===== src/rtl/pipe_ctrl_pkg.sv =====
// Shared constants and state encodings for the pipeline controller.
package pipe_ctrl_pkg;

  localparam int unsigned XLEN     = 32;
  localparam int unsigned MD_CNT_W = 4;

  localparam logic [XLEN-1:0]     EXC_VECTOR  = 32'h0000_4180;
  localparam logic [MD_CNT_W-1:0] MULT_CYCLES = 4'd5;
  localparam logic [MD_CNT_W-1:0] DIV_CYCLES  = 4'd10;

  typedef enum logic {
    ST_RUN  = 1'b0,
    ST_HOLD = 1'b1
  } state_e;

endpackage


===== src/rtl/md_busy_counter.sv =====
// Mult/div occupancy counter: loads the op latency on an accepted start and
// counts down to zero; busy while nonzero.
module md_busy_counter
  import pipe_ctrl_pkg::*;
(
  input  logic clk,
  input  logic reset,
  input  logic start,
  input  logic is_div,
  output logic busy
);

  logic [MD_CNT_W-1:0] cnt_q, cnt_d;

  // A start while already counting is dropped; the running op is never cut short.
  always_comb begin
    cnt_d = cnt_q;
    if (cnt_q != '0) begin
      cnt_d = cnt_q - MD_CNT_W'(1);
    end else if (start) begin
      cnt_d = is_div ? DIV_CYCLES : MULT_CYCLES;
    end
  end

  always_ff @(posedge clk) begin
    if (reset) cnt_q <= '0;
    else       cnt_q <= cnt_d;
  end

  assign busy = (cnt_q != '0);

endmodule


===== src/rtl/pipe_ctrl.sv =====
// Pipeline hazard/redirect controller: stage enables, flushes, exception/eret
// redirect and mult/div interlock. Define PIPE_CTRL_PERF_EN for perf counters.
module pipe_ctrl
  import pipe_ctrl_pkg::*;
(
  input  logic            clk,
  input  logic            reset,
  input  logic            stall_req,
  input  logic            d_uses_md,
  input  logic            md_start,
  input  logic            md_is_div,
  input  logic            exc_req,
  input  logic            eret_req,
  input  logic [XLEN-1:0] epc,
  output logic            pc_we,
  output logic            fd_we,
  output logic            de_we,
  output logic            em_we,
  output logic            mw_we,
  output logic            fd_flush,
  output logic            de_flush,
  output logic            em_flush,
  output logic            mw_flush,
  output logic            pc_redirect,
  output logic [XLEN-1:0] redirect_pc,
  output logic            md_busy,
  output logic [XLEN-1:0] perf_stall_cnt,
  output logic [XLEN-1:0] perf_flush_cnt
);

  state_e state_q, state_d;
  logic   redirect;
  logic   stall;
  logic   md_hazard;
  logic   md_start_ok;

  assign md_hazard = d_uses_md & (md_busy | md_start);

  // Next state and pipeline controls; redirect outranks any stall.
  always_comb begin
    state_d     = state_q;
    redirect    = 1'b0;
    stall       = 1'b0;
    redirect_pc = '0;
    pc_we       = 1'b1;
    fd_we       = 1'b1;
    de_we       = 1'b1;
    em_we       = 1'b1;
    mw_we       = 1'b1;
    fd_flush    = 1'b0;
    de_flush    = 1'b0;
    em_flush    = 1'b0;
    mw_flush    = 1'b0;
    pc_redirect = 1'b0;

    if (!reset) begin
      unique case (state_q)
        ST_RUN: begin
          if (exc_req) begin
            redirect    = 1'b1;
            redirect_pc = EXC_VECTOR;
            state_d     = ST_HOLD;
          end else if (eret_req) begin
            redirect    = 1'b1;
            redirect_pc = epc;
            state_d     = ST_HOLD;
          end else begin
            stall = stall_req | md_hazard;
          end
        end
        ST_HOLD: begin
          stall   = md_hazard;
          state_d = ST_RUN;
        end
        default: state_d = ST_RUN;
      endcase
    end

    if (redirect) begin
      pc_redirect = 1'b1;
      fd_flush    = 1'b1;
      de_flush    = 1'b1;
      em_flush    = 1'b1;
    end else if (stall) begin
      pc_we    = 1'b0;
      fd_we    = 1'b0;
      de_flush = 1'b1;
    end
  end

  always_ff @(posedge clk) begin
    if (reset) state_q <= ST_RUN;
    else       state_q <= state_d;
  end

  // The E-stage instruction is flushed on a redirect, so its issue is dropped.
  assign md_start_ok = md_start & ~redirect;

  md_busy_counter u_md_busy_counter (
    .clk    (clk),
    .reset  (reset),
    .start  (md_start_ok),
    .is_div (md_is_div),
    .busy   (md_busy)
  );

`ifdef PIPE_CTRL_PERF_EN
  logic [XLEN-1:0] stall_cnt_q, flush_cnt_q;

  always_ff @(posedge clk) begin
    if (reset) begin
      stall_cnt_q <= '0;
      flush_cnt_q <= '0;
    end else begin
      if (stall)       stall_cnt_q <= stall_cnt_q + XLEN'(1);
      if (pc_redirect) flush_cnt_q <= flush_cnt_q + XLEN'(1);
    end
  end

  assign perf_stall_cnt = stall_cnt_q;
  assign perf_flush_cnt = flush_cnt_q;
`else
  assign perf_stall_cnt = '0;
  assign perf_flush_cnt = '0;
`endif

endmodule

===== config.mk =====
export PLATFORM = ihp-sg13g2
export DESIGN_NAME = pipe_ctrl
export DESIGN_NICKNAME = d
export VERILOG_FILES = /design/src/rtl/pipe_ctrl_pkg.sv /design/src/rtl/md_busy_counter.sv /design/src/rtl/pipe_ctrl.sv
export SDC_FILE = /design/constraint.sdc
export NUM_CORES = 1
export LEC_CHECK = 0
export BUFFER_PORTS_ARGS = -buffer_cell sg13g2_buf_2
export CORE_MARGIN = 25
export CORE_UTILIZATION = 31
export DETAILED_ROUTE_END_ITERATION = 10
export HOLD_SLACK_MARGIN = 0.1
export PLACE_DENSITY = 0.81
export SYNTH_ARGS = -nofsm -noshare
export SYNTH_HDL_FRONTEND = slang
export SYNTH_SLANG_ARGS = --single-unit
export TNS_END_PERCENT = 30

===== constraint.sdc =====
create_clock -name clk -period 1 [get_ports clk]
set_input_delay 0.1 -clock clk [delete_from_list [all_inputs] [get_ports clk]]
set_output_delay 0.1 -clock clk [all_outputs]
set_load 0.05 [all_outputs]

**Word-level counts from Yosys, hierarchy flattened**

Cells that the tools add are included.

- Shift operators: 0
- Magnitude comparators: 0
- Bitwise operators: 6
- Multiplexer cells: 21
- Eq/ne operators: 0
- Reduce and logical (&&, ||, !) cells: 2
- Add/sub/neg operators: 1
- Divide/modulo/power cells: 0
- $mul: 0

Operator list:

| operator | number |
|---|---|
| $mux W32 | 4 |
| $mux W1 | 12 |
| $mux W4 | 3 |
| $pmux W1 S2 | 2 |
| $reduce_bool A4 Y1 | 1 |
| $sub A4 B1 Y4 const B | 1 |
| $and A1 B1 Y1 | 2 |
| $not A1 Y1 | 2 |
| $or A1 B1 Y1 | 2 |
| $reduce_bool A2 Y1 | 1 |

- Bits in registers: 5
- Memories: 0
- Output and inout port bits: 107
- ROM bits: 0
- RAM bits: 0
- Latch bits: 0
- Logic and storage cells: 32
- Input bits: 40

**Logic depth before layout (Yosys ltp)**

Gate-level depths: netlist of the first run.

- Depth in word-level cells: 10
- Depth in mapped cells: 5
- Mapped depth without buffers: 4

**Cells and area by module**

From an unflattened synthesis of the first run, not the netlist that was laid out.

- Cell total of the unflattened synthesis: 150
- Area, all modules: 1,458.8 um^2

By module, submodules not included:

| module | area an instance (um^2) | cells each | seq. area each (um^2) | instances |
|---|---|---|---|---|
| pipe_ctrl | 1,086.8 | 128 | 49.0 | 1 |
| md_busy_counter | 372.0 | 22 | 196.0 | 1 |

**Worst setup path after synthesis of the first run**

OpenSTA, ideal clock, no wires.

- Kind: register to output
- Start point: reg u_md_busy_counter.cnt_q[0]
- End point: out pc_we
- Data arrival time: 1,210 ps
- Setup slack: -310 ps
- Required time: 900 ps
- Cell stages (with the launch flop): 6
- Cells stage by stage: dfrbpq_1 nor3_2 nand2b_2 o21ai_1 a21o_1 buf_1

- Word-level cells in the longest chain between the ends: 10

Ends and longest elaborated chain:

| what | RTL line | text |
|---|---|---|
| start, declared | md_busy_counter.sv:13 | `logic [MD_CNT_W-1:0] cnt_q, cnt_d;` |
| start signal, assigned | md_busy_counter.sv:27 | `else cnt_q <= cnt_d;` |
| $reduce_bool A4 Y1 * | md_busy_counter.sv:30 | `assign busy = (cnt_q != '0);` |
| net md_busy | pipe_ctrl.sv:26 | `output logic md_busy,` |
| $or A1 B1 Y1 * | pipe_ctrl.sv:37 | `assign md_hazard = d_uses_md & (md_busy \| md_start);` |
| $and A1 B1 Y1 * | pipe_ctrl.sv:37 |  |
| $or A1 B1 Y1 | pipe_ctrl.sv:68 | `stall = stall_req \| md_hazard;` |
| $mux W1 | pipe_ctrl.sv:63 | `end else if (eret_req) begin` |
| $mux W1 | pipe_ctrl.sv:59 | `if (exc_req) begin` |
| $pmux W1 S2 * | pipe_ctrl.sv:57 | `unique case (state_q)` |
| $mux W1 * | pipe_ctrl.sv:56 | `if (!reset) begin` |
| $mux W1 * (2 in a row) | - |  |
| end, declared | pipe_ctrl.sv:15 | `output logic pc_we,` |

Mark *: on every way through the listed nets, which the timed path passes. The rest lies on a longest branch.

**Worst setup path in the final report of the first run**

- Start point: reg u_md_busy_counter.cnt_q[0]
- End point: out fd_we

- Word-level cells in the longest chain between the ends: 10

Ends and longest elaborated chain:

| what | RTL line | text |
|---|---|---|
| $reduce_bool A4 Y1 * | md_busy_counter.sv:30 |  |
| $or A1 B1 Y1 * | pipe_ctrl.sv:37 |  |
| $and A1 B1 Y1 * | pipe_ctrl.sv:37 |  |
| $or A1 B1 Y1 | pipe_ctrl.sv:68 |  |
| $mux W1 | pipe_ctrl.sv:63 |  |
| $mux W1 | pipe_ctrl.sv:59 |  |
| $pmux W1 S2 * | pipe_ctrl.sv:57 |  |
| $mux W1 * | pipe_ctrl.sv:56 |  |
| $mux W1 * | pipe_ctrl.sv:84 | `end else if (stall) begin` |
| $mux W1 * | pipe_ctrl.sv:79 | `if (redirect) begin` |
| end, declared | pipe_ctrl.sv:16 | `output logic fd_we,` |

Every way passes the cells marked *; elsewhere a longest branch is shown, timed or not.

==> results of run 1 <==
[registers in the layout, indices dropped and copies added (netlist names)]
register / flops
u_md_busy_counter.cnt_q: 4
state_q: 1
[final cells by class]
type,count,area [um2],share of cell area [%]
Timing Repair Buffer,92,1430,49.9
Multi-Input combinational cell,62,601,20.9
Tie cell,73,530,18.5
Sequential cell,5,252,8.79
Clock buffer,3,27.2,0.948
Inverter,4,23.6,0.822
Clock inverter,1,5.44,0.190
[through the flow]
stage	hold slack [ns]	total power, mW	utilization (%)	setup WS [ns]
3_3_place_gp	0.288	0.971	50.2	0.0198
5_1_grt	0.238	1.28	66.5	-0.0717
2_1_floorplan	0.153	0.894	-	-0.0966
3_5_place_dp	0.292	0.975	50.2	0.00724
6_report	0.229	1.23	66.5	-0.0238
4_1_cts	0.212	1.17	63.2	-0.0192
[tightest hold or removal path, delay by kind of cell]
kind,cells,cell delay (ns)
AND/OR/NAND/NOR,2,0.08
AO/OA/AOI/OAI,2,0.10
buffers and inverters,1,0.06
[placed cells by master, fill, tap and decap left out, drive strengths merged, types with 4 or more instances in the layout]
cell / instances
dfrbpq: 5
tielo: 65
nand2b: 4
a21oi: 5
nor2: 8
buf: 95
tiehi: 8
inv: 5
o21ai: 4
and2: 29
[logic make-up after synthesis]
| kind of cell | count (synthesis) | synth area share (%) |
|---|---|---|
| compound gates | 11 | 7.45 |
| xor+xnor | 1 | 1.01 |
| buf+inv | 78 | 41.4 |
| flops | 5 | 17.0 |
| other cells | 2 | 1.01 |
| simple gates | 50 | 32.1 |
[routing by layer]
layer / up-vias / share of wire [%] / routed length, um / global-route usage (%)
Metal1: 498 / - / - / -
Metal2: 457 / 63 / 4820 / 20.0
Metal3: 30 / 34 / 2630 / 8.87
Metal4: 0 / 2.4 / 181 / 0
Metal5: - / 0 / 0 / 0
[power by group through the flow]
stage | clock network (mW) | registers (mW) | logic (mW)
after floorplan | 0 | 0.342 | 0.552
after global placement | 0 | 0.346 | 0.624
after detailed placement | 0 | 0.347 | 0.628
after CTS | 0.122 | 0.345 | 0.699
after global routing | 0.128 | 0.346 | 0.808
final | 0.119 | 0.344 | 0.767
[repair_timing]
action | 4_1_cts | 5_1_grt
setup buffers | 2 | 3
resized for setup | 68 | 17
setup endpoints to repair | 30 | 38
pin swaps | 27 | 8
gates cloned | 0 | 0
[worst paths after layout]
check,startpoint,endpoint,slack (ns),cells past startpoint
min,md_is_div,u_md_busy_counter.cnt_q[3],0.23,5
max,u_md_busy_counter.cnt_q[0],fd_we,-0.02,5
min reg2reg,u_md_busy_counter.cnt_q[0],u_md_busy_counter.cnt_q[0],0.31,1
max reg2reg,state_q,u_md_busy_counter.cnt_q[1],0.18,4
==> metrics.md, run 1 <==
| Metric | Value |
|---|---|
| Outcome | finished, violations left |
| Failing checks | negative setup slack |
| Routed WL | 7.64 mm |
| Routed via count | 985 |
| Predominant post-synthesis flop cell | dfrbpq_1 |
| DR pass1 iterations | 4 |
| Mapped Cells | ~150 |
| First-pass GRT wire length | ~9.6 mm |
| Cts bufs inserted | 3 |
| I/O pin total | 147 |
| Measured slew at the worst slew-check pin | ~0.19 ns |
| Fill count | about 230 |
| Max-fanout violation count | 0 |
| Final #Nets | ~280 |
| Die area | approximately 14,000 um2 |
| Finished Cell Area | around 2900 um2 |
| Number of clock sinks | 5 |
| DR WL/cell | 31.8 um |
| First DRT Iteration DRCs | about 60 |
| Final period util | 102% |
| Power share of the combinational group | 62.3% |
| Total gr overflow | 0 |
| Crit start category | register |
| Final ANT Viol Nets | 0 |
| TritonCTS clock tree | done |
| Flop pwr share | roughly 28% |
| Number of global-route vias before repair | 950 |
| Root Driver | buf_2 |
| Top cells by area, synth | buf_1 36%, and2_1 18%, dfrbpq_1 17%, nor2_1 4.0%, buf_8 3.3% |
| Leading cell types by count after synthesis | 71 x buf_1, 29 x and2_1, 8 x nor2_1 |
| P_int | roughly 0.62 mW |
| Max clock buf depth | 2 |
| Critical Path, Cell by Cell | nor3_2, nand2b_2, o21ai_1, a21o_2, buf_8 |
| Pwr per Cell Area | around 430 nW/um2 |
| Static leakage | about 120 nW |
| Initial core utilization | 33.3% |
| Post-DP HPWL | 6.14 mm |
| Switching part of the total | between 40% and 50% |
| Core area | between 4000 and 5000 um2 |
| Fin. max-slew vios | 0 |
| Port buffer count | 78 |
| Share of layout cells above drive strength 1 | about 44% |
| Cell Area, Synth | roughly 1400 um2 |
| Non-filler cells, final | 240 |
| Die width | around 120 um |
| Cell Count Post-Placement | ~230 |
| # diodes | 0 |
| Gpl congestion | 0.604 |
| Crit end category | output port |
| Post-synthesis sequential area ratio | between 10% and 20% |
| Worst setup margin | -0.0238 ns |
| Avg Inst Size Synth | 9.78 um2 |
| Switching pwr | 0.610 mW |
| Vias per cell | approximately 4.1 |
| Critical path's slowest cell | dfrbpq_2 |
| CP top delay family | compound AO/OA/AOI/OAI gates |
| Yosys top cell by area | buf_1 |
| Synth top area share | between 30 and 40% |
| Hold Buf Count CTS | 0 |
| Area after DPL | roughly 2200 um2 |
| Distinct cells, synth | 22 |
| Critical Path Max Stage Delay | ~0.21 ns |
| Clock slew at reported path FFs | ~0.04 ns |
| Gr usage total | 6.88% |
| Worst Hold Class | in2reg |
| Minimum clock period | just over 1 ns |
| Slew Limit Headroom | 92.4% |
| Worst Path Arrival | 0.92 ns |
| Final setup fails | 13 |
| DRC Markers | 0 |
| Count leader, synth | buf_1 |
| Crit path buf inv count | 1 |
| Clk Latency, worst-skew pair | roughly 0.15 ns |
| Area growth, synth to finish | 99.7% |
| Total negative slack | -0.0968 ns |
| Worst EP required | 0.90 ns |
| YS warnings | 1 |
| Initial antenna violation count | 0 |
| VDD IR max | approximately 3.3 mV |
| Largest net degree at the start of global routing | 9 |
| Setup repair after global routing missed its margin | true |
| FMAX | 977 MHz |
| MaxCap Viol Count | 0 |
| Std cell rows | 17 |
| Die Y | 118 um |
| N_taps | 0 |
| FF+latch count, synth | 5 |
| Fin Clk Skew | around 0.00085 ns |
| Final Hold Fails | 0 |
| Clock network fraction of total power | between 9 and 10% |
| CP max FO | 5 |
| Critical path type | reg2out |
| H-tree levels | 1 |
No activity file was read; power rests on OpenSTA's default activity.
==> inputs of run 2 (changes only) <==
--- a/config.mk
+++ b/config.mk
@@ -7,10 +7,11 @@
 export LEC_CHECK = 0
 export BUFFER_PORTS_ARGS = -buffer_cell sg13g2_buf_2
 export CORE_MARGIN = 25
-export CORE_UTILIZATION = 31
+export CORE_UTILIZATION = 34
 export DETAILED_ROUTE_END_ITERATION = 10
 export HOLD_SLACK_MARGIN = 0.1
-export PLACE_DENSITY = 0.81
+export MAX_ROUTING_LAYER = Metal4
+export PLACE_DENSITY = 0.88
 export SYNTH_ARGS = -nofsm -noshare
 export SYNTH_HDL_FRONTEND = slang
 export SYNTH_SLANG_ARGS = --single-unit
==> constraint.sdc (replaced) <==
create_clock -name clk -period 1.3 [get_ports clk]
set_input_delay 0.13 -clock clk [delete_from_list [all_inputs] [get_ports clk]]
set_output_delay 0.13 -clock clk [all_outputs]
set_load 0.05 [all_outputs]
==> run 2 against run 1 <==
Effect of this change:
- the run now ends clean
- critical endpoint is now pc_we
- final area fell by 25%
- wire length fell by 14%
- die area fell by 5.1%
- hold slack worse by 0.058 ns
- sequential cell count is the same
- total power down 32%
- combinational power is 37% lower
- non-clock buffer count fell by 8
- setup slack improved by 0.14 ns
- via count down 12%
- register-to-register slack improved by 0.36 ns
- global-route usage grew 2.1 points
==> metrics.md, run 2 (same netlist as run 1, synthesis figures left out) <==
| Metric | Value |
|---|---|
| Outcome | finished clean |
| Routed wl Metal3 | 2.45 mm (-6.8%) |
| Biggest regs | u_md_busy_counter.cnt_q x4, state_q x1 |
| Max clock buf depth | 2 (unchanged) |
| I/O pin total | 147 (unchanged) |
| Die width | 115 um (-2.6%) |
| Root Driver | buf_2 |
| MaxCap Viol Count | 0 (unchanged) |
| Biggest register | u_md_busy_counter.cnt_q |
| Routed via count | 862 (-12%) |
| Crit end category | output port |
| Worst EP required | 1.17 ns (+0.27 ns) |
| # diodes | 0 (unchanged) |
| Most common cell after layout, fill and taps aside | buf_2 |
| Pwr per Cell Area | 384 nW/um2 (-10%) |
| Final #Nets | 273 (-2.8%) |
| Gr usage total | 8.96% (+2.1 points) |
| H-tree levels | 1 (unchanged) |
| Setup Buffers After CTS | 0 (-2) |
| Worst setup margin | 0.115 ns (+0.138 ns) |
| First-pass GRT wire length | 8.29 mm (-14%) |
| Final Hold Fails | 0 (unchanged) |
| DRC Markers | 0 (unchanged) |
| Internal reg-to-reg setup slack | 0.54 ns (+0.36 ns) |
| P_int | 0.401 mW (-35%) |
| Max-fanout violation count | 0 (unchanged) |
| Setup WS pre-CTS | 0.197 ns (+0.190 ns) |
| Critical Path, Cell by Cell | nor3_2, nand2b_2, o21ai_1, a21o_1, buf_2 |
| Clock slew at reported path FFs | 0.04 ns (about the same) |
| Fin Clk Skew | 0.00182 ns (+0.000976 ns) |
| Routed WL | 6.58 mm (-14%) |
| Hold Buf Count CTS | 0 (unchanged) |
| Tot Pwr | 0.832 mW (-32%) |
| Number of clock sinks | 5 (unchanged) |
| Final period util | 91.2% |
| Power share of the combinational group | 58.6% (-3.7 points) |
| Clk Latency, worst-skew pair | 0.14 ns (about the same) |
| Final ANT Viol Nets | 0 (unchanged) |
| Die area | 13,200 um2 (-5.1%) |
| Commonest non-fill, non-tap cells in the layout | 82 x buf_2, 65 x tielo, 29 x and2_1 |
| Fin. max-slew vios | 0 (unchanged) |
| Worst Path Arrival | 1.06 ns (+0.14 ns) |
| Cts bufs inserted | 3 (unchanged) |
| Area growth, synth to finish | 50.8% |
| Port buffer count | 78 (unchanged) |
| N_taps | 0 (unchanged) |
| Worst Hold Class | in2reg |
| Max reg flops | 4 (unchanged) |
| Std cell rows | 16 (-1) |
| Total negative slack | 0 ns (+0.0968 ns) |
| Gpl congestion | 0.728 (+21%) |
| Total gr overflow | 0 (unchanged) |
| Wire length on Metal4 | 111 um (-39%) |
| Switching part of the total | 51.7% (+2.2 points) |
| DR WL/cell | 28.3 um (-11%) |
| Setup repair after global routing missed its margin | false |
| Share of layout cells above drive strength 1 | 37.1% (-6.7 points) |
| Critical path type | reg2out |
| DRT Metal2 WL | 4.01 mm (-17%) |
| Critical Path Max Stage Delay | 0.22 ns (about the same) |
| Initial antenna violation count | 0 (unchanged) |
| Clock network fraction of total power | 10.0% (+0.3 points) |
| TritonCTS clock tree | done |
| Final setup fails | 0 (-13) |
| Slew Limit Headroom | 94.9% (+2.5 points) |
| Largest net degree at the start of global routing | 9 (unchanged) |
| First DRT Iteration DRCs | 57 (-3.4%) |
| Post-DP HPWL | 6.22 mm (+1.3%) |
| Core area | 3890 um2 (-9.9%) |
| Minimum clock period | about 1.2 ns |
| FMAX | approximately 840 MHz |
| Die Y | 115 um (-2.6%) |
| WHS | 0.171 ns (-0.0577 ns) |
| Number of global-route vias before repair | 850 (-11%) |
| Initial core utilization | 36.9% (+3.7 points) |
| Crit start category | register |
| CP max FO | 5 (unchanged) |
| Measured slew at the worst slew-check pin | 0.129 ns (-0.0619 ns) |
| Vias per cell | 3.72 (-9.5%) |
| Flop pwr share | 31.4% (+3.4 points) |
| Static leakage | 110 nW (-11%) |
| Switching pwr | 0.430 mW (-29%) |
| VDD IR max | 2.93 mV (-11%) |
| DR pass1 iterations | 4 (unchanged) |
| Critical path's slowest cell | dfrbpq_1 |
run 2: power by group through the flow:
stage | Clock [mW] | Sequential, mW | Combinational (mW)
3_3_place_gp | 0 | 0.262 | 0.471
3_5_place_dp | 0 | 0.264 | 0.474
4_1_cts | 0.0870 | 0.261 | 0.475
5_1_grt | 0.0949 | 0.264 | 0.519
2_1_floorplan | 0 | 0.259 | 0.421
6_report | 0.0833 | 0.261 | 0.487
run 2: area by class of cell:
class,instances,area [um2]
clock buffer,3,27.2
clock inverter,1,5.44
fill,273,1720
inverter,4,23.6
multi-input combinational,62,582
sequential,5,245
tie,73,530
timing repair buffer,84,753
run 2: stage by stage:
stage | utilization (%) | instance area [um2] | instances
after floorplan | - | 1950 | 218
after global placement | 54.8 | 2130 | 228
after detailed placement | 54.8 | 2130 | 228
after CTS | 55.6 | 2160 | 232
after global routing | 55.7 | 2170 | 232
final | 55.7 | 2170 | 232
run 2: path summary, 6_finish.rpt:
check	from	end	cells past startpoint
max	u_md_busy_counter.cnt_q[0]	pc_we	5
min	reset	u_md_busy_counter.cnt_q[2]	2
max reg2reg	u_md_busy_counter.cnt_q[0]	u_md_busy_counter.cnt_q[3]	4
min reg2reg	u_md_busy_counter.cnt_q[3]	u_md_busy_counter.cnt_q[3]	2
run 2: timing repair:
action / 4_1_cts / 5_1_grt
hold endpoints to repair: 0 / 0
gates resized for setup: 0 / 1
endpoints found under the setup margin: 0 / 1
run 2: worst max-delay path, delay by kind of cell (launching register included):
family,cells,cell delay [ns]
AO/OA/AOI/OAI,2,0.29
buffers and inverters,1,0.16
flip-flops,1,0.22
AND/OR/NAND/NOR,2,0.25
run 2: metal layers:
metal | part of all wire, % | track usage (%)
Metal5 | 0 | -
Metal4 | 1.7 | 0
Metal3 | 37 | 8.16
Metal2 | 61 | 19.0
==> inputs of run 3 (changes only) <==
--- a/config.mk
+++ b/config.mk
@@ -6,7 +6,7 @@
 export NUM_CORES = 1
 export LEC_CHECK = 0
 export BUFFER_PORTS_ARGS = -buffer_cell sg13g2_buf_2
-export CORE_MARGIN = 25
+export CORE_MARGIN = 20
 export CORE_UTILIZATION = 34
 export DETAILED_ROUTE_END_ITERATION = 10
 export HOLD_SLACK_MARGIN = 0.1
==> run 3 against run 2 <==
Effect of this change:
- clock skew fell by 0.00058 ns
- sequential share of layout area barely moved
- sequential power barely moved
- setup slack improved by 0.0067 ns
- clock power rose by 2%
- wire length fell by 15%
- maximum frequency rose by 0.57%
- via count fell by 4.2%
- largest cell class unchanged
- largest power group unchanged
==> metrics.md, run 3 (same netlist as run 1, synthesis figures left out) <==
| Metric | Value |
|---|---|
| Max clock buf depth | 2 (unchanged) |
| Cts bufs inserted | 3 (unchanged) |
| Final Hold Fails | 0 (unchanged) |
| Vias per cell | 3.56 (-4.2%) |
| Routed WL | 5.61 mm (-15%) |
| Critical path type | reg2out |
| TritonCTS clock tree | done |
| Die Y | 105 um (-8.7%) |
| Fin Clk Skew | 0.00125 ns (-0.000575 ns) |
| Static leakage | 116 nW (+5.8%) |
| CP max FO | 8 (+3) |
| H-tree levels | 1 (unchanged) |
| Slew Limit Headroom | 94.1% (-0.79 points) |
| Flop pwr share | 31.5% (about the same) |
| Clock network fraction of total power | 10.2% (+0.2 points) |
| Gr usage total | 9.47% (+0.52 points) |
| Final setup fails | 0 (unchanged) |
| DRC Markers | 0 (unchanged) |
| Switching pwr | 0.425 mW (-1.1%) |
| Cell Count Post-Placement | 227 (-0.44%) |
| DR WL/cell | 24.2 um (-15%) |
| Post-DP HPWL | 5.30 mm (-15%) |
| Internal reg-to-reg setup slack | 0.55 ns (about the same) |
| N_taps | 0 (unchanged) |
| Root Driver | buf_2 |
| DR pass1 iterations | 4 (unchanged) |
| Setup WS pre-CTS | 0.177 ns (-0.0202 ns) |
| Clock slew at reported path FFs | 0.04 ns (about the same) |
| Commonest non-fill, non-tap cells in the layout | 83 x buf_2, 65 x tielo, 29 x and2_1 |
| Final period util | 90.7% (-0.52 points) |
| Fin. max-slew vios | 0 (unchanged) |
| Gpl congestion | 0.763 (+4.8%) |
| First-pass GRT wire length | 7.39 mm (-11%) |
| Total gr overflow | 0 (unchanged) |
| I/O pin total | 147 (unchanged) |
| Number of clock sinks | 5 (unchanged) |
| P_int | 0.402 mW (about the same) |
| Worst Hold Class | in2reg |
| Final #Nets | 273 (unchanged) |
| Max reg flops | 4 (unchanged) |
| Share of layout cells above drive strength 1 | 37.5% (+0.43 points) |
| Initial core utilization | 36.7% (-0.27 points) |
| VDD IR max | 2.54 mV (-13%) |
| MaxCap Viol Count | 0 (unchanged) |
| Std cell rows | 16 (unchanged) |
| Number of global-route vias before repair | 833 (-2.0%) |
| Measured slew at the worst slew-check pin | 0.148 ns (+0.0198 ns) |
| Crit start category | register |
| Worst Path Arrival | 1.05 ns (about the same) |
| Non-filler cells, final | 232 (unchanged) |
| Crit end category | output port |
| Clk Latency, worst-skew pair | 0.14 ns (about the same) |
| Setup repair after global routing missed its margin | false |
| Fill count | 251 (-8.1%) |
| Die area | 11,000 um2 (-17%) |
| Pwr per Cell Area | 381 nW/um2 (-0.64%) |
| Core area | 3920 um2 (+0.75%) |
| Most common cell after layout, fill and taps aside | buf_2 |
| Worst EP required | 1.17 ns (about the same) |
| Area growth, synth to finish | 50.9% (about the same) |
| Outcome | finished clean |
| Die width | 105 um (-8.7%) |
| Final ANT Viol Nets | 0 (unchanged) |
| Worst setup margin | 0.121 ns (+0.00670 ns) |
| Switching part of the total | 51.4% (-0.30 points) |
| FMAX | 848 MHz (+0.57%) |
| Total negative slack | 0 ns (unchanged) |
| Max-fanout violation count | 0 (unchanged) |
| Biggest regs | u_md_busy_counter.cnt_q x4, state_q x1 |
| Port buffer count | 78 (unchanged) |
| Tot Pwr | 0.827 mW (-0.55%) |
| Hold Buf Count CTS | 0 (unchanged) |
| Biggest register | u_md_busy_counter.cnt_q |
| Power share of the combinational group | 58.2% (-0.4 points) |
| # diodes | 0 (unchanged) |
| Routed via count | 826 (-4.2%) |
| WHS | 0.167 ns (-0.00364 ns) |
| Minimum clock period | 1.18 ns (-0.00670 ns) |
| Largest net degree at the start of global routing | 9 (unchanged) |
| Initial antenna violation count | 0 (unchanged) |
| First DRT Iteration DRCs | 33 (-42%) |
run 3: area by class of cell:
type                       instances  area [um2]  area share (%)
multi-input combinational         62         582            26.9
timing repair buffer              84         755            34.8
clock buffer                       3        27.2            1.26
tie                               73         530            24.4
clock inverter                     1        5.44           0.251
inverter                           4        23.6            1.09
sequential                         5         245            11.3
run 3: what timing repair did:
item	4_1_cts	5_1_grt
setup buffers	0	1
setup endpoints to repair	0	12
resized for setup	0	0
run 3: path summary, 6_finish.rpt:
kind	startpoint	to	cells after the start
max	state_q	redirect_pc[1]	5
min	reset	u_md_busy_counter.cnt_q[3]	2
min reg2reg	u_md_busy_counter.cnt_q[3]	u_md_busy_counter.cnt_q[3]	2
max reg2reg	u_md_busy_counter.cnt_q[0]	u_md_busy_counter.cnt_q[3]	4
run 3: through the flow:
step | area [um2] | utilization (%)
after CTS | 2160 | 55.1
after detailed placement | 2130 | 54.3
after global placement | 2130 | 54.3
after global routing | 2170 | 55.3
final | 2170 | 55.3
after floorplan | 1950 | -
run 3: worst max-delay path, stage by stage (launching register included):
cell	delay [ns]
dfrbpq_1	0.20
nor4_2	0.18
buf_2	0.15
buf_1	0.12
and2_1	0.11
buf_2	0.15
run 3: layer usage:
layer	wire, um	part of all wire [%]	track usage (%)
Metal5	0	0	-
Metal3	1980	35	8.47
Metal2	3550	63	20.3
Metal4	84	1.5	0
run 3: power groups by stage:
| stage | registers [mW] | logic [mW] | clock network, mW |
|---|---|---|---|
| after global placement | 0.262 | 0.469 | 0 |
| after CTS | 0.260 | 0.472 | 0.0871 |
| after detailed placement | 0.263 | 0.472 | 0 |
| after global routing | 0.263 | 0.510 | 0.0934 |
| final | 0.261 | 0.482 | 0.0847 |
| after floorplan | 0.259 | 0.421 | 0 |
